[config.mk]
export PLATFORM = ihp-sg13g2
export DESIGN_NAME = rr_mux_arb_flat
export DESIGN_NICKNAME = d
export VERILOG_FILES = /design/src/rtl/rr_mux_arb_pkg.sv /design/src/rtl/rr_mux_arb_if.sv /design/src/rtl/rr_mux_arb_arbiter.sv /design/src/rtl/rr_mux_arb.sv /design/src/flat_wrapper.sv
export SDC_FILE = /design/constraint.sdc
export NUM_CORES = 1
export LEC_CHECK = 0
export ABC_AREA = 1
export BUFFER_PORTS_ARGS = -buffer_cell sg13g2_buf_2
export CAP_MARGIN = 25
export CORE_MARGIN = 20
export CORE_UTILIZATION = 44
export CTS_CLUSTER_SIZE = 7
export DETAILED_ROUTE_END_ITERATION = 8
export GPL_ROUTABILITY_DRIVEN = 0
export PLACE_DENSITY = 0.77
export SYNTH_ARGS = -nofsm -noshare
export SYNTH_HDL_FRONTEND = slang
export SYNTH_SLANG_ARGS = --single-unit
[constraint.sdc]
create_clock -name clk -period 1.9 [get_ports clk]
set_input_delay 0.285 -clock clk [delete_from_list [all_inputs] [get_ports clk]]
set_output_delay 0.285 -clock clk [all_outputs]
set_load 0.01 [all_outputs]
[src/rtl/rr_mux_arb_pkg.sv]
// rr_mux_pkg: arbitration mode constants and the rotating-priority pick helper
// shared by the arbiter. The helper works on a fixed 16-bit vector (the channel
// count ceiling); callers zero-extend their channel vectors into it.
package rr_mux_pkg;

   localparam int ARB_FIXED = 0;
   localparam int ARB_RR    = 1;
   localparam int MAX_CH    = 16;

   // First set bit of valid at or above ptr, wrapping modulo n; one-hot or zero.
   function automatic logic [MAX_CH-1:0] rr_pick(input logic [MAX_CH-1:0] valid,
                                                  input logic [3:0]        ptr,
                                                  input logic [4:0]        n);
      logic [MAX_CH-1:0] g;
      logic              found;
      logic [4:0]        idx;
      g     = '0;
      found = 1'b0;
      for (int i = 0; i < MAX_CH; i++) begin
         idx = {1'b0, ptr} + 5'(i);
         if (idx >= n) idx = idx - n;
         if ((5'(i) < n) && !found && valid[idx[3:0]]) begin
            g[idx[3:0]] = 1'b1;
            found       = 1'b1;
         end
      end
      return g;
   endfunction

endpackage

[src/rtl/rr_mux_arb_if.sv]
// rr_mux_arb_if: N_CH producer channels plus one registered output stage.
// master = producer/consumer side (testbench or surrounding logic),
// slave  = the arbitrating mux itself.
interface rr_mux_arb_if #(
   parameter  int N_CH   = 4,
   parameter  int DATA_W = 8,
   localparam int SEL_W  = $clog2(N_CH)
);
   logic [N_CH*DATA_W-1:0] in_data;
   logic [N_CH-1:0]        in_valid;
   logic [N_CH-1:0]        in_last;
   logic [N_CH-1:0]        in_ready;
   logic [DATA_W-1:0]      out_data;
   logic [SEL_W-1:0]       out_sel;
   logic                   out_last;
   logic                   out_valid;
   logic                   out_ready;

   modport master (
      output in_data, in_valid, in_last, out_ready,
      input  in_ready, out_data, out_sel, out_last, out_valid
   );

   modport slave (
      input  in_data, in_valid, in_last, out_ready,
      output in_ready, out_data, out_sel, out_last, out_valid
   );
endinterface

[src/rtl/rr_mux_arb_arbiter.sv]
// rr_arbiter: grant logic plus round-robin pointer and optional packet lock.
// Define RR_MUX_PKT_LOCK_EN to keep a channel granted until its last beat.
module rr_arbiter
   import rr_mux_pkg::*;
#(
   parameter  int N_CH     = 4,
   parameter  int ARB_MODE = ARB_RR,
   localparam int SEL_W    = $clog2(N_CH)
) (
   input  logic             clk,
   input  logic             rst,
   input  logic [N_CH-1:0]  valid,
   input  logic [N_CH-1:0]  last,
   input  logic             take,     // a beat moved from gnt_idx this cycle
   output logic [N_CH-1:0]  gnt,
   output logic [SEL_W-1:0] gnt_idx
);

   logic [SEL_W-1:0]  rr_ptr;
   logic [N_CH-1:0]   elig;
   logic              adv;
   logic [MAX_CH-1:0] elig_w;
   logic [MAX_CH-1:0] pick_w;
   logic [3:0]        ptr_w;
   logic              unused_pick;

`ifdef RR_MUX_PKT_LOCK_EN
   logic             lock;
   logic [SEL_W-1:0] lock_ch;

   // while a packet is open only its channel may compete
   always_comb begin
      elig = valid;
      if (lock) elig = valid & (N_CH'(1) << lock_ch);
   end

   // pointer moves only once the packet is complete
   assign adv = take && last[gnt_idx];

   // open a packet on a non-last beat, close it on the last beat
   always_ff @(posedge clk) begin
      if (rst) begin
         lock    <= 1'b0;
         lock_ch <= '0;
      end else if (take) begin
         lock    <= !last[gnt_idx];
         lock_ch <= gnt_idx;
      end
   end
`else
   logic unused_last;
   assign unused_last = ^last;
   assign elig        = valid;
   assign adv         = take;
`endif

   // rotating (or fixed, ptr pinned to 0) pick over eligible channels
   always_comb begin
      elig_w              = '0;
      elig_w[N_CH-1:0]    = elig;
      ptr_w               = '0;
      if (ARB_MODE == ARB_RR) ptr_w[SEL_W-1:0] = rr_ptr;
      pick_w              = rr_pick(elig_w, ptr_w, 5'(N_CH));
      gnt                 = pick_w[N_CH-1:0];
   end
   assign unused_pick = &{1'b0, pick_w};

   // one-hot grant to channel index
   always_comb begin
      gnt_idx = '0;
      for (int i = 0; i < N_CH; i++)
         if (gnt[i]) gnt_idx = SEL_W'(i);
   end

   // next search starts just past the channel that was served
   always_ff @(posedge clk) begin
      if (rst)
         rr_ptr <= '0;
      else if ((ARB_MODE == ARB_RR) && adv)
         rr_ptr <= (gnt_idx == SEL_W'(N_CH-1)) ? '0 : gnt_idx + 1'b1;
   end

endmodule

[src/rtl/rr_mux_arb.sv]
// rr_mux_arb: N-channel arbitrated mux with a registered valid/ready output.
// Optional packet lock is enabled by defining RR_MUX_PKT_LOCK_EN.
module rr_mux_arb
   import rr_mux_pkg::*;
#(
   parameter  int N_CH     = 4,
   parameter  int DATA_W   = 8,
   parameter  int ARB_MODE = ARB_RR,
   localparam int SEL_W    = $clog2(N_CH)
) (
   input  logic         clk,
   input  logic         rst,
   rr_mux_arb_if.slave  bus
);

   logic             load;
   logic             take;
   logic [N_CH-1:0]  gnt;
   logic [SEL_W-1:0] gnt_idx;

   // output register can accept when empty or being drained; nothing during reset
   assign load         = !rst && (!bus.out_valid || bus.out_ready);
   assign bus.in_ready = load ? gnt : '0;
   assign take         = |(bus.in_valid & bus.in_ready);

   rr_arbiter #(
      .N_CH     (N_CH),
      .ARB_MODE (ARB_MODE)
   ) u_arb (
      .clk     (clk),
      .rst     (rst),
      .valid   (bus.in_valid),
      .last    (bus.in_last),
      .take    (take),
      .gnt     (gnt),
      .gnt_idx (gnt_idx)
   );

   // output stage: reload on transfer, drop valid on an empty load, else hold
   always_ff @(posedge clk) begin
      if (rst) begin
         bus.out_valid <= 1'b0;
         bus.out_data  <= '0;
         bus.out_sel   <= '0;
         bus.out_last  <= 1'b0;
      end else if (load) begin
         if (take) begin
            bus.out_valid <= 1'b1;
            bus.out_data  <= bus.in_data[gnt_idx*DATA_W +: DATA_W];
            bus.out_sel   <= gnt_idx;
            bus.out_last  <= bus.in_last[gnt_idx];
         end else begin
            bus.out_valid <= 1'b0;
         end
      end
   end

endmodule
[src/flat_wrapper.sv]
// flat-port wrapper written by rule: the top's interface ports become plain ports
module rr_mux_arb_flat import rr_mux_pkg::*;
#(
   parameter  int N_CH     = 4,
   parameter  int DATA_W   = 8,
   parameter  int ARB_MODE = ARB_RR,
   localparam int SEL_W    = $clog2(N_CH)
)
  (clk, rst, bus_in_data, bus_in_valid, bus_in_last, bus_out_ready, bus_in_ready, bus_out_data, bus_out_sel, bus_out_last, bus_out_valid);
  rr_mux_arb_if #(.N_CH(N_CH), .DATA_W(DATA_W)) bus_i ();
  input  logic clk;
  input  logic rst;
  input wire logic [$bits(bus_i.in_data)-1:0] bus_in_data;
  input wire logic [$bits(bus_i.in_valid)-1:0] bus_in_valid;
  input wire logic [$bits(bus_i.in_last)-1:0] bus_in_last;
  input wire logic [$bits(bus_i.out_ready)-1:0] bus_out_ready;
  output wire logic [$bits(bus_i.in_ready)-1:0] bus_in_ready;
  output wire logic [$bits(bus_i.out_data)-1:0] bus_out_data;
  output wire logic [$bits(bus_i.out_sel)-1:0] bus_out_sel;
  output wire logic [$bits(bus_i.out_last)-1:0] bus_out_last;
  output wire logic [$bits(bus_i.out_valid)-1:0] bus_out_valid;
  assign bus_i.in_data = bus_in_data;
  assign bus_i.in_valid = bus_in_valid;
  assign bus_i.in_last = bus_in_last;
  assign bus_i.out_ready = bus_out_ready;
  assign bus_in_ready = bus_i.in_ready;
  assign bus_out_data = bus_i.out_data;
  assign bus_out_sel = bus_i.out_sel;
  assign bus_out_last = bus_i.out_last;
  assign bus_out_valid = bus_i.out_valid;
  rr_mux_arb #(.N_CH(N_CH), .DATA_W(DATA_W), .ARB_MODE(ARB_MODE)) u_core (.clk(clk), .rst(rst), .bus(bus_i));
endmodule
[ihp-sg13g2_excerpts/config.mk]
# Some lines of ihp-sg13g2/config.mk
# A value set with ?= is a default, which the design's own settings replace.
export DONT_USE_CELLS += \
sg13g2_lgcp_1 \
sg13g2_sighold \
sg13g2_slgcp_1 \
sg13g2_dfrbp_2
export IO_PLACER_V ?= Metal2
export IO_PLACER_H ?= Metal3
export MIN_ROUTING_LAYER    ?= Metal2
export MAX_ROUTING_LAYER    ?= Metal5
[ihp-sg13g2_excerpts/tech.lef]
# Some lines of ihp-sg13g2/lef/sg13g2_tech.lef
LAYER Metal2
  TYPE ROUTING ;
  DIRECTION VERTICAL ;
  PITCH 0.48 ;
  WIDTH 0.20 ;
END Metal2
LAYER Metal3
  TYPE ROUTING ;
  DIRECTION HORIZONTAL ;
  PITCH 0.42 ;
  WIDTH 0.20 ;
END Metal3
LAYER Metal4
  TYPE ROUTING ;
  DIRECTION VERTICAL ;
  PITCH 0.48 ;
  WIDTH 0.20 ;
END Metal4
LAYER Metal5
  TYPE ROUTING ;
  DIRECTION HORIZONTAL ;
  PITCH 0.42 ;
  WIDTH 0.20 ;
END Metal5
# Some lines of ihp-sg13g2/lef/sg13g2_stdcell.lef
SITE CoreSite
  CLASS CORE ;
  SIZE 0.48 BY 3.78 ;
END CoreSite
[ihp-sg13g2_excerpts/setRC.tcl]
# Some lines of ihp-sg13g2/setRC.tcl
# Resistance in kohm and capacitance in pF, per um of wire. Final timing uses extracted values instead.
set_layer_rc -layer Metal2 -resistance 2.53519E-03 -capacitance 1.69121E-04
set_layer_rc -layer Metal3 -resistance 1.54329E-03 -capacitance 1.82832E-04
set_layer_rc -layer Metal4 -resistance 6.31424E-04 -capacitance 1.66454E-04
set_layer_rc -layer Metal5 -resistance 6.84051E-04 -capacitance 8.57431E-05
set_wire_rc -signal -resistance 2.07259E-03 -capacitance 1.73072E-04
set_wire_rc -clock -resistance 2.48603E-03 -capacitance 1.44812E-04
[ihp-sg13g2_excerpts/cells.lib]
/* Parts of the Liberty data used for synthesis and timing (excerpt, values as in the source).
   Cells: for some kinds of gate, the type with the most total area after synthesis (run 1). Some
   cells of the worst setup path after synthesis (run 1) are included. Delay tables are given for
   some arcs of that path, cut to the rows and columns near its slews and loads. Further tables are
   examples, with their first few index points only. Other cells, attributes and tables are omitted.
   */
/* ihp-sg13g2/lib/sg13g2_stdcell_typ_1p20V_25C.lib */
library (sg13g2_stdcell_typ_1p20V_25C) {
  delay_model : table_lookup;
  capacitive_load_unit (1,pf);
  leakage_power_unit : "1pW";
  time_unit : "1ns";
  voltage_unit : "1V";
  nom_temperature : 25;
  nom_voltage : 1.2;
  operating_conditions (sg13g2_stdcell_typ_1p20V_25C) {
    process : 1;
    temperature : 25;
    voltage : 1.2;
  }
  lu_table_template (TIMING_DELAY_7x7ds1) {
    variable_1 : input_net_transition;
    variable_2 : total_output_net_capacitance;
  }
  power_lut_template (passive_POWER_7x1ds1) {
    variable_1 : input_transition_time;
  }
  cell (sg13g2_a21oi_2) {
    area : 14.5152;
    cell_leakage_power : 228.946;
    pin (Y) {
      direction : "output";
      function : "!((A1*A2)+B1)";
    }
    pin (A1) {
      direction : "input";
      capacitance : 0.00581304;
      rise_capacitance : 0.00575811;
      fall_capacitance : 0.00586796;
    }
    pin (A2) {
      direction : "input";
      capacitance : 0.00608028;
      rise_capacitance : 0.00617136;
      fall_capacitance : 0.0059892;
    }
    pin (B1) {
      direction : "input";
      capacitance : 0.00564011;
      rise_capacitance : 0.00578165;
      fall_capacitance : 0.00549856;
    }
  }
  cell (sg13g2_buf_8) {
    area : 23.5872;
    cell_leakage_power : 692.69;
    pin (X) {
      direction : "output";
      function : "A";
      timing () {
        related_pin : "A";
        timing_sense : positive_unate;
        timing_type : combinational;
        cell_rise (TIMING_DELAY_7x7ds1) {
          index_1 ("0.0186, 0.0966, 0.174");
          index_2 ("0.001, 0.1872");
          values ( \
            "0.0558704, 0.128711", \
            "0.0936785, 0.167695", \
            "0.118276, 0.194256" \
          );
        }
      }
    }
    pin (A) {
      direction : "input";
      capacitance : 0.00856578;
      rise_capacitance : 0.00870885;
      fall_capacitance : 0.00842272;
    }
  }
  cell (sg13g2_dfrbpq_1) {
    area : 48.9888;
    cell_leakage_power : 510.516;
    pin (Q) {
      direction : "output";
      function : "IQ";
      timing () {
        related_pin : "CLK";
        timing_sense : non_unate;
        timing_type : rising_edge;
        cell_rise (TIMING_DELAY_7x7ds1) {
          index_1 ("0.0186, 0.0966, 0.174");
          index_2 ("0.001, 0.0234");
          values ( \
            "0.156312, 0.221556", \
            "0.193883, 0.259702", \
            "0.219552, 0.28525" \
          );
        }
      }
    }
    pin (CLK) {
      direction : "input";
      capacitance : 0.00276968;
      rise_capacitance : 0.00296935;
      fall_capacitance : 0.00253673;
      internal_power () {
        rise_power (passive_POWER_7x1ds1) {
          index_1 ("0.0186, 0.0966, 0.174");
          values ( \
            "0.0110468, 0.0106605, 0.0106869" \
          );
        }
      }
    }
    pin (D) {
      direction : "input";
      capacitance : 0.00141962;
      rise_capacitance : 0.00140953;
      fall_capacitance : 0.00142972;
    }
    pin (RESET_B) {
      direction : "input";
      capacitance : 0.00508666;
      rise_capacitance : 0.00509659;
      fall_capacitance : 0.00507838;
    }
    ff (IQ,IQN) {
      clear : "RESET_B'";
      clocked_on : "CLK";
      next_state : "D";
    }
  }
  cell (sg13g2_inv_2) {
    area : 7.2576;
    pin (Y) {
      direction : "output";
      function : "!(A)";
      timing () {
        related_pin : "A";
        timing_sense : negative_unate;
        timing_type : combinational;
        cell_rise (TIMING_DELAY_7x7ds1) {
          index_1 ("0.0186, 0.0966");
          index_2 ("0.001, 0.0468");
          values ( \
            "0.0178818, 0.0843021", \
            "0.0336635, 0.126716" \
          );
        }
      }
    }
    pin (A) {
      direction : "input";
      capacitance : 0.00567488;
      rise_capacitance : 0.0057764;
      fall_capacitance : 0.00557335;
    }
  }
  cell (sg13g2_nand2_1) {
    area : 7.2576;
    cell_leakage_power : 81.2456;
    pin (Y) {
      direction : "output";
      function : "!(A*B)";
      timing () {
        related_pin : "B";
        timing_sense : negative_unate;
        timing_type : combinational;
        cell_fall (TIMING_DELAY_7x7ds1) {
          index_1 ("0.0186, 0.0966");
          index_2 ("0.001, 0.0234");
          values ( \
            "0.0350609, 0.128175", \
            "0.0596944, 0.16506" \
          );
        }
      }
    }
    pin (A) {
      direction : "input";
      capacitance : 0.00288593;
      rise_capacitance : 0.00292764;
      fall_capacitance : 0.00284422;
    }
    pin (B) {
      direction : "input";
      capacitance : 0.00297812;
      rise_capacitance : 0.00309603;
      fall_capacitance : 0.0028602;
    }
  }
  cell (sg13g2_nand2_2) {
    area : 10.8864;
    pin (Y) {
      direction : "output";
      function : "!(A*B)";
      timing () {
        related_pin : "A";
        timing_sense : negative_unate;
        timing_type : combinational;
        cell_fall (TIMING_DELAY_7x7ds1) {
          index_1 ("0.0186, 0.0966");
          index_2 ("0.001, 0.0468");
          values ( \
            "0.027759, 0.128487", \
            "0.0486642, 0.169885" \
          );
        }
      }
    }
    pin (A) {
      direction : "input";
      capacitance : 0.00559162;
      rise_capacitance : 0.00568422;
      fall_capacitance : 0.00549903;
    }
    pin (B) {
      direction : "input";
      capacitance : 0.00571313;
      rise_capacitance : 0.00595231;
      fall_capacitance : 0.00547395;
    }
  }
  cell (sg13g2_nor2_1) {
    area : 7.2576;
    cell_leakage_power : 82.9235;
    pin (Y) {
      direction : "output";
      function : "!(A+B)";
    }
    pin (A) {
      direction : "input";
      capacitance : 0.00304068;
      rise_capacitance : 0.00301218;
      fall_capacitance : 0.00306918;
    }
    pin (B) {
      direction : "input";
      capacitance : 0.00291906;
      rise_capacitance : 0.00299277;
      fall_capacitance : 0.00284534;
    }
  }
  cell (sg13g2_nor2_2) {
    area : 10.8864;
    pin (Y) {
      direction : "output";
      function : "!(A+B)";
      timing () {
        related_pin : "B";
        timing_sense : negative_unate;
        timing_type : combinational;
        cell_fall (TIMING_DELAY_7x7ds1) {
          index_1 ("0.0186, 0.0966, 0.174");
          index_2 ("0.001, 0.0234, 0.039");
          values ( \
            "0.0197571, 0.0476104, 0.0650549", \
            "0.0386333, 0.0870498, 0.10944", \
            "0.0485818, 0.112864, 0.141504" \
          );
        }
      }
    }
    pin (A) {
      direction : "input";
      capacitance : 0.00580332;
      rise_capacitance : 0.0057576;
      fall_capacitance : 0.00584904;
    }
    pin (B) {
      direction : "input";
      capacitance : 0.00560432;
      rise_capacitance : 0.00575112;
      fall_capacitance : 0.00545751;
    }
  }
}
== Cells and area after synthesis (run 1), for the excerpt's cell types ==
{| class="wikitable"
|+ Instances and area
! library cell !! count !! area (um^2)
|-
| dfrbpq_1 || 14 || 685.8
|-
| nand2_1 || 45 || 326.6
|-
| nand2_2 || 16 || 174.2
|-
| buf_8 || 7 || 165.1
|-
| nor2_1 || 22 || 159.7
|-
| a21oi_2 || 8 || 116.1
|-
| nor2_2 || 6 || 65.3
|-
| inv_2 || 4 || 29.0
|-
| types not in the excerpt (14) || 96 || 881.8
|-
| all cells || 218 || 2603.7
|}

== Cell delays on the worst setup path before layout (run 1) ==
Ideal clock, no wire load.

* Kind: register to output
* Clock arrival at the launching flip-flop: 0.0000 ns

{| class="wikitable"
|+ Arcs
! library cell !! timing arc !! edges !! input transition (ns) !! load capacitance (pF) !! arc delay (ns)
|-
| dfrbpq_1 || CLK to Q || rise to rise || 0.0000 || 0.0145 || 0.1866
|-
| buf_8 || A to X || rise to rise || 0.0689 || 0.0349 || 0.0937
|-
| nand2_1 || B to Y || rise to fall || 0.0329 || 0.0086 || 0.0721
|-
| inv_2 || A to Y || fall to rise || 0.0626 || 0.0120 || 0.0463
|-
| nor2_2 || B to Y || rise to fall || 0.0393 || 0.0055 || 0.0315
|-
| nand2_2 || A to Y || fall to rise || 0.0354 || 0.0057 || 0.0317
|-
| nand2_2 || A to Y || rise to fall || 0.0331 || 0.0110 || 0.0544
|-
| nor2_2 || B to Y || fall to rise || 0.0469 || 0.0233 || 0.1114
|-
| nand3_1 || A to Y || rise to fall || 0.1152 || 0.0029 || 0.0859
|-
| nand3_1 || C to Y || fall to rise || 0.0652 || 0.0145 || 0.0931
|-
| buf_8 || A to X || rise to rise || 0.0846 || 0.0384 || 0.1027
|-
| inv_4 || A to Y || rise to fall || 0.0352 || 0.0139 || 0.0283
|-
| buf_8 || A to X || fall to fall || 0.0197 || 0.0310 || 0.0742
|-
| nor2_2 || B to Y || fall to rise || 0.0272 || 0.0130 || 0.0707
|}

* Data arrival time: 1.0824 ns
* Required time: 1.6150 ns
* Slack: 0.5326 ns

==> results_dict.tcl, run 1 <==
set metrics [dict create \
    status "complete, no violations" \
    rrSetupSlack_ns 0.19 \
    period_share 0.931 \
    maxCapViolCount 0 \
    p_leak_nw 154 \
    power_density_nw_per_um2 680 \
    rsz0062_at_grt "no" \
    critical_path.top_delay_family "simple AND/OR/NAND/NOR gates" \
    vias 1522 \
    die_area_sq_um 13700 \
    gr-usage-all-layers 0.0593 \
    grt_pass1_vias 1576 \
    worst-path-buf-inv 5 \
    ant_nets 0 \
    wl_metal2_mm 3.09 \
    antenna_found_initial 0 \
    area_growth_pct 23.3 \
    tns_ns 0 \
    dp_hpwl_mm 5.02 \
    wl_metal4_um 97 \
    synth_top_flop_cell "dfrbpq_1" \
    htreeDepth 1 \
    overflow 0 \
    synthSimpleGateAreaFrac 0.513 \
    synth_comb_area_leader "simple AND/OR/NAND/NOR gates" \
    cts_tree "built" \
    hold_path_class "input port to register" \
    wl_per_cell_um 19.9 \
    cp-end-kind "primary output" \
    netlist_area_sq_um 2600 \
    drtIter0Drc 59 \
    synthMuxAreaShare 0 \
    drive_gt1_frac 0.378 \
    skew_ns 0.000951 \
    finalPower_mw 2.18 \
    wl_metal3_mm 2.77 \
    cts_buffers 3 \
    initial_core_util 0.475 \
    drv_fanout 0 \
    hold_viol_final 0 \
    clock_latency_ns 0.17 \
    clk_pin_slew_worst_paths_ns 0.05 \
    die_w_um 117 \
    slew_viol_final 0 \
    first_pass_iters 4 \
    avgSynthCellArea_sq_um 11.9 \
    crit_chain "buf_2, nand2_1, inv_2, nor2_2, nand2_2, nand2_2, nor2_2, nand3_1, nand3_1, buf_2, inv_4, nor2_2, buf_2" \
    yosysWarnings 1 \
    worst_path_largest_cell_delay_ns 0.22 \
    worstSetupStartpointType "register" \
    required_ns 1.62 \
    grt_max_degree 9 \
    portBuffers 58 \
    synthXorXnorAreaFrac 0.00557 \
    clock-sinks 14 \
    coreArea_sq_um 5480 \
    layout.nets 344 \
    drc 0 \
    cpMaxStageDelayCell "dfrbpq_2" \
    worstPathMaxFanout 8 \
    clk_path_buf_depth 2 \
    critPathKind "register to primary output" \
    synth_compound_area_frac 0.0969 \
    rows 19 \
    cts_root_buf "buf_4" \
    final_common_cell "buf_2" \
    drt_wl_total_mm 5.96 \
    yosys_register_bits 14 \
    routed_via_density 5.09 \
    yosysUniqueCellTypes 22 \
    slew-limit-headroom 0.906 \
    synthCells 218 \
    top_layer_used "Metal4" \
    final_cell_mix "buf_2, nand2_1, nand3_1" \
    num_antenna_cells 0 \
    ios 59 \
    synth_seq_area_share 0.263 \
    tap_cells 0 \
    ir_worst_vdd_mv 13.6 \
    grt_pass1_wl_mm 9.30 \
    max_clock_freq_mhz 565 \
    arrival_ns 1.48 \
    setup-violations-final 0 \
    die_h_um 117 \
    min_period_ns 1.77 \
    worst_pin_slew_ns 0.237 \
]
sequential cells by signal, summed over array words and instances (netlist names):
register / cells
u_core.bus.out_valid: 1
u_core.u_arb.rr_ptr: 2
u_core.bus.out_last: 1
u_core.bus.out_sel: 2
u_core.bus.out_data: 8
area by class of cell:
type                            count  area (sq um)
Fill cell                         347          2270
Multi-Input combinational cell    174          1600
Sequential cell                    14           688
Timing Repair Buffer               75           659
Inverter                           19           116
Tie cell                           14           102
Clock buffer                        3          43.5
synthesized netlist by cell type (2+ instances only):
master / count / area (sq um)
nand3_1: 33 / 299
nand2_1: 45 / 327
nand2b_1: 2 / 18.1
inv_2: 4 / 29.0
inv_1: 14 / 76.2
a21oi_1: 5 / 45.4
nor2b_1: 14 / 127
nand2b_2: 7 / 102
dfrbpq_1: 14 / 686
nor2_2: 6 / 65.3
buf_2: 3 / 27.2
nor2_1: 22 / 160
nand2_2: 16 / 174
nor2b_2: 3 / 38.1
buf_8: 7 / 165
o21ai_1: 10 / 90.7
a21oi_2: 8 / 116
per-stage QoR:
step           setup slack [ns]  cells  area [sq um]  utilization  hold WS, ns
2_1_floorplan             0.533    231          2700            -        0.308
3_3_place_gp              0.170    293          3140        0.572        0.294
3_5_place_dp              0.115    293          3140        0.572        0.305
4_1_cts                  0.0933    296          3180        0.580        0.274
5_1_grt                  0.0117    299          3210        0.586        0.274
6_report                  0.131    299          3210        0.586        0.273
worst paths after layout:
| kind | from | endpoint | cells after the start |
|---|---|---|---|
| worst min-delay path | rst | u_core.bus.out_valid | 2 |
| worst max register to register | u_core.u_arb.rr_ptr[0] | u_core.bus.out_data[2] | 17 |
| worst max-delay path | u_core.u_arb.rr_ptr[0] | bus_in_ready[1] | 13 |
| worst min register to register | u_core.u_arb.rr_ptr[1] | u_core.u_arb.rr_ptr[1] | 2 |
report_power, final:
part	total (mW)	switching, mW	internal (mW)
Combinational	1.47	0.923	0.550
Sequential	0.596	0.0379	0.558
Clock	0.116	0.0574	0.0583
Total	2.18	1.02	1.17
layer usage:
metal | up-vias | GRT usage
Metal2 | 658 | 0.146
Metal3 | 17 | 0.0975
Metal1 | 847 | -
Metal5 | - | 0
Metal4 | 0 | 0
kinds of logic after synthesis:
kind of cell,Yosys count
buffers and inverters,29
xor gates and xnor gates,1
other,1
DFF,14
AOI/OAI and AO/OA,23
and+or+nand+nor,150
repair_timing:
action	4_1_cts	5_1_grt
hold buffers	0	0
setup endpoints to repair	0	12
setup buffers	0	3
hold endpoints to repair	0	0
resized for setup	0	3
Power figures use the tool's default switching activity.
==> inputs of run 2 (changes only) <==
--- a/config.mk
+++ b/config.mk
@@ -13,7 +13,8 @@
 export CTS_CLUSTER_SIZE = 7
 export DETAILED_ROUTE_END_ITERATION = 8
 export GPL_ROUTABILITY_DRIVEN = 0
-export PLACE_DENSITY = 0.77
+export PLACE_DENSITY = 0.76
 export SYNTH_ARGS = -nofsm -noshare
 export SYNTH_HDL_FRONTEND = slang
+export SYNTH_HIERARCHICAL = 1
 export SYNTH_SLANG_ARGS = --single-unit
==> constraint.sdc (replaced) <==
create_clock -name clk -period 2 [get_ports clk]
set_input_delay 0.3 -clock clk [delete_from_list [all_inputs] [get_ports clk]]
set_output_delay 0.3 -clock clk [all_outputs]
set_load 0.01 [all_outputs]
==> results_dict.tcl, run 2 <==
set metrics [dict create \
    tns_ns 0 \
    reg_top3 "u_core/bus.out_data x8, u_core/bus.out_sel x2, u_core/u_arb/rr_ptr x2" \
    ant_nets 0 \
    cts_setup_buffers 0 \
    wl_metal2_mm 3.43 \
    synth_most_common_cell "nand2_1" \
    hold_viol_final 0 \
    portBuffers 58 \
    fillers 380 \
    clock_latency_ns 0.18 \
    routed_via_density 5.12 \
    synthMuxAreaShare 0.0588 \
    hold_path_class "input port to register" \
    cts_buffers 3 \
    wl_per_cell_um 19.5 \
    power_density_nw_per_um2 669 \
    num_antenna_cells 0 \
    min_period_ns 1.80 \
    final_cells 304 \
    grt_pass1_vias 1540 \
    grt_pass1_wl_mm 9.22 \
    yosys-top-cells-count "nand2_1, inv_1, nand2_2, a21oi_1" \
    holdWs_ns 0.301 \
    die_h_um 119 \
    slew-limit-headroom 0.921 \
    drv_fanout 0 \
    wl_metal3_mm 2.32 \
    cts_root_buf "buf_4" \
    final_common_cell "buf_2" \
    drc 0 \
    multiInputGateArea_sq_um 1610 \
    worst_pin_slew_ns 0.199 \
    tap_cells 0 \
    critPathKind "register to register" \
    slew_viol_final 0 \
    clock-sinks 14 \
    status "complete, no violations" \
    coreArea_sq_um 5990 \
    layout.area.seq_sq_um 686 \
    rsz0062_at_grt "no" \
    initial_core_util 0.464 \
    drive_gt1_frac 0.401 \
    worstSetupStartpointType "register" \
    grt_max_degree 9 \
    overflow 0 \
    rrSetupSlack_ns 0.20 \
    drtIter0Drc 61 \
    maxCapViolCount 0 \
    die_area_sq_um 14300 \
    skew_ns 0.00278 \
    stdcell_area_sq_um 3340 \
    finalPower_mw 2.23 \
    wl_metal4_um 189 \
    worstPathMaxFanout 8 \
    yosys_register_bits 14 \
    crit_start "u_core/u_arb/rr_ptr[0]" \
    clk_pin_slew_worst_paths_ns 0.05 \
    dp_hpwl_mm 5.06 \
    drt_wl_total_mm 5.94 \
    synth_compound_area_frac 0.109 \
    vias 1555 \
    antenna_found_initial 0 \
    final_cell_mix "buf_2, nand2_1, inv_1" \
    p_leak_nw 178 \
    cp-end-kind "register" \
    rr_worst_depth 17 \
    htreeDepth 1 \
    largest_reg_flops 8 \
    arrival_ns 1.86 \
    placed_cells 301 \
    synth_seq_area_share 0.247 \
    r2r_start "u_core/u_arb/rr_ptr[0]" \
    yosysWarnings 5 \
    synth_top_area_cell "dfrbpq_1" \
    r2r_end "u_core/bus.out_data[4]" \
    synth_top_flop_cell "dfrbpq_1" \
    yosysUniqueCellTypes 26 \
    clk_path_buf_depth 2 \
    worstSetupEndpoint "u_core/bus.out_data[4]" \
    max_clock_freq_mhz 555 \
    regMostFlops "u_core/bus.out_data" \
    synth_top_area_frac 0.247 \
    period_share 0.901 \
    required_ns 2.06 \
    area_growth_pct 20.3 \
    die_w_um 119 \
    avgSynthCellArea_sq_um 12.1 \
    synth_comb_area_leader "simple AND/OR/NAND/NOR gates" \
    synthSimpleGateAreaFrac 0.406 \
    top_layer_used "Metal4" \
    ios 59 \
    rows 20 \
    netlist_area_sq_um 2780 \
    first_pass_iters 4 \
    synth_area_leaders "dfrbpq_1, nand2_2, nand2_1" \
    dpl-instance-area_sq_um 3290 \
    synthXorXnorAreaFrac 0.00523 \
    setup-violations-final 0 \
    gr-usage-all-layers 0.0568 \
    ir_worst_vdd_mv 11.1 \
    cts_tree "built" \
    layout.nets 349 \
    synthCells 229 \
]
-- run 2: metal layers --
metal   track usage  vias to the layer above
Metal4      0.00102                        0
Metal5            0                        -
Metal1            -                      853
Metal3       0.0792                       29
Metal2        0.158                      673
-- run 2: cell families (layout without fill, tap and decap cells) --
| group | count (synthesis) | in the layout |
|---|---|---|
| multiplexers | 9 | 9 |
| AO/OA/AOI/OAI | 33 | 33 |
| other | 2 | 14 |
| AND/OR/NAND/NOR | 121 | 121 |
| XOR/XNOR | 1 | 1 |
| buffers and inverters | 49 | 112 |
| flip-flops | 14 | 14 |
-- run 2: worst max-delay path: stages, from the launching register on --
cell,delay (ns)
dfrbpq_1,0.24
buf_8,0.12
inv_8,0.04
nand2_2,0.03
nand2_1,0.07
nand2_1,0.05
nand2_1,0.07
nor2_2,0.12
and2_1,0.13
nand2_1,0.05
nand3_1,0.09
or2_1,0.19
buf_1,0.17
o21ai_1,0.07
a21oi_1,0.07
a21oi_1,0.05
nand2_2,0.04
nor2b_2,0.09
-- run 2: power breakdown --
| group | total (mW) | internal [mW] | switching, mW |
|---|---|---|---|
| registers | 0.565 | 0.522 | 0.0432 |
| logic | 1.56 | 0.715 | 0.841 |
| clock network | 0.112 | 0.0554 | 0.0568 |
-- run 2: final cells by class --
type                    count  share of cell area
multi-input cells         164               0.482
flip-flops and latches     14               0.205
repair buffers             69               0.196
inverters                  40              0.0739
tie cells                  14              0.0304
clock buffers               3              0.0130
-- run 2: what timing repair did --
item                       in CTS  in global routing
hold buffers                    0                  0
gates resized for setup         0                  2
setup endpoints to repair       0                  4
-- run 2: worst min-delay path by stage --
| stage | from | slack (ns) | endpoint | depth (start not counted) |
|---|---|---|---|---|
| 6_report | rst | 0.30 | u_core/bus.out_valid | 2 |
| 5_1_grt | rst | 0.30 | u_core/bus.out_valid | 2 |
| 4_1_cts | rst | 0.30 | u_core/bus.out_valid | 2 |
| 3_5_place_dp | u_core/bus.out_sel[0] | 0.34 | u_core/bus.out_sel[0] | 4 |
| 3_3_place_gp | u_core/bus.out_data[6] | 0.34 | u_core/bus.out_data[6] | 4 |
| 2_1_floorplan | u_core/bus.out_valid | 0.34 | u_core/bus.out_valid | 2 |
-- run 2: stage by stage --
step | utilization | worst slack (ns)
3_3_place_gp | 0.550 | 0.149
2_1_floorplan | - | 0.470
6_report | 0.558 | 0.197
5_1_grt | 0.558 | 0.0313
4_1_cts | 0.557 | 0.138
3_5_place_dp | 0.550 | 0.130
==> inputs of run 3 (changes only) <==
--- a/config.mk
+++ b/config.mk
@@ -8,6 +8,7 @@
 export ABC_AREA = 1
 export BUFFER_PORTS_ARGS = -buffer_cell sg13g2_buf_2
 export CAP_MARGIN = 25
+export CORE_ASPECT_RATIO = 0.9
 export CORE_MARGIN = 20
 export CORE_UTILIZATION = 44
 export CTS_CLUSTER_SIZE = 7
==> results_dict.tcl, run 3 (synthesized netlist as in run 2, its figures left out) <==
set metrics [dict create \
    period_share 0.899 \
    cts_root_buf "buf_4" \
    critical_path.top_delay_family "simple AND/OR/NAND/NOR gates" \
    slew_viol_final 0 \
    cpMaxStageDelayCell "dfrbpq_1" \
    layout.nets 350 \
    ios 59 \
    layout_setup_ws_ns 0.201 \
    required_ns 2.07 \
    num_antenna_cells 0 \
    cp-end-kind "register" \
    htreeDepth 1 \
    worst_path_largest_cell_delay_ns 0.23 \
    ant_nets 0 \
    final_common_cell "buf_2" \
    crit_chain "buf_2, nand3_1, nand2_1, nor2_1, nand2_2, nor2b_1, nor2b_2, nand3_1, nor2_2, inv_1, buf_2, o21ai_1, a21oi_1, a21oi_1, nand2_2, nor2b_2" \
    regMostFlops "u_core/bus.out_data" \
    holdWs_ns 0.281 \
    p_leak_nw 184 \
    rr_worst_depth 16 \
    rsz0062_at_grt "no" \
    finalPower_mw 2.17 \
    antenna_found_initial 0 \
    final_cell_mix "buf_2, nand2_1, inv_1" \
    die_area_sq_um 14300 \
    rows 19 \
    dp_hpwl_mm 5.02 \
    vias 1504 \
    maxCapViolCount 0 \
    die_w_um 124 \
    hold_path_class "input port to register" \
    final_cells 305 \
    drtIter0Drc 60 \
    area_growth_pct 19.8 \
    skew_ns 0.00249 \
    slew-limit-headroom 0.930 \
    setup-violations-final 0 \
    arrival_ns 1.87 \
    r2r_start "u_core/u_arb/rr_ptr[1]" \
    r2r_end "u_core/bus.out_last" \
    status "complete, no violations" \
    routed_via_density 4.93 \
    overflow 0 \
    worstPathMaxFanout 8 \
    clk_pin_slew_worst_paths_ns 0.05 \
    hold_viol_final 0 \
    max_clock_freq_mhz 556 \
    worst-path-buf-inv 3 \
    drive_gt1_frac 0.400 \
    portBuffers 58 \
    dp_slack_ns 0.146 \
    cts_buffers 3 \
    hold_path_depth 2 \
    grt_pass1_vias 1606 \
    wl_per_cell_um 19.0 \
    tap_cells 0 \
    drc 0 \
    min_from "rst" \
    worst_pin_slew_ns 0.176 \
    coreArea_sq_um 6000 \
    clock_latency_ns 0.18 \
    power_density_nw_per_um2 654 \
    grt_max_degree 9 \
    reg_top3 "u_core/bus.out_data x8, u_core/bus.out_sel x2, u_core/u_arb/rr_ptr x2" \
    ir_worst_vdd_mv 5.00 \
    drt_wl_total_mm 5.81 \
    placed_cells 302 \
    clock-sinks 14 \
    grt_pass1_wl_mm 9.48 \
    critPathKind "register to register" \
    min_period_ns 1.80 \
    worstSetupStartpointType "register" \
    tns_ns 0 \
    drv_fanout 0 \
    initial_core_util 0.463 \
    gr-usage-all-layers 0.0572 \
    die_h_um 115 \
    clk_path_buf_depth 2 \
    cts_hold_buf 0 \
    cts_tree "built" \
    hold-path-endpoint "u_core/bus.out_valid" \
    largest_reg_flops 8 \
    rrSetupSlack_ns 0.20 \
    first_pass_iters 4 \
]
==> run 3: changes by cell type in the layout (fill, tap and decap cells not counted), sizes merged <==
| cell | previous run | this run |
|---|---|---|
| buf | 72 | 73 |
==> run 3: cell type report <==
cell class                      instances  area, sq um
Sequential cell                        14          688
Clock buffer                            3         43.5
Fill cell                             364         2670
Tie cell                               14          102
Timing Repair Buffer                   70          640
Inverter                               40          245
Multi-Input combinational cell        164         1610
==> run 3: repair_timing <==
| action | CTS | global route |
|---|---|---|
| setup buffers | 0 | 0 |
| endpoints found under the setup margin | 0 | 10 |
| resized for setup | 0 | 2 |
==> run 3: routing by layer <==
| layer | track usage | share of wire | wire length [um] |
|---|---|---|---|
| Metal4 | 0 | 0.0083 | 48 |
| Metal5 | 0 | 0 | 0 |
| Metal2 | 0.144 | 0.55 | 3210 |
| Metal3 | 0.0910 | 0.44 | 2550 |
==> run 3: how the worst max path moves through the flow <==
stage	from	to	slack, ns	cells after the start
floorplan	u_core/u_arb/rr_ptr[0]	u_core/bus.out_data[0]	0.47	19
global placement	bus_in_valid[1]	u_core/bus.out_data[1]	0.17	16
detailed placement	bus_in_valid[1]	u_core/bus.out_data[1]	0.15	16
CTS	u_core/u_arb/rr_ptr[1]	u_core/bus.out_data[1]	0.13	16
global route	u_core/u_arb/rr_ptr[1]	u_core/bus.out_last	0.005	16
finish	u_core/u_arb/rr_ptr[1]	u_core/bus.out_last	0.20	16
==> run 3: report_power, final <==
part	switching (mW)	internal (mW)	total [mW]
registers	0.0381	0.523	0.561
logic	0.826	0.672	1.50
clock network	0.0599	0.0555	0.116
total	0.924	1.25	2.17
==> run 3: through the flow <==
step | cell area, sq um | util
after floorplan | 2860 | -
after global placement | 3280 | 0.547
after detailed placement | 3280 | 0.547
after CTS | 3320 | 0.554
after global routing | 3330 | 0.554
final | 3330 | 0.554
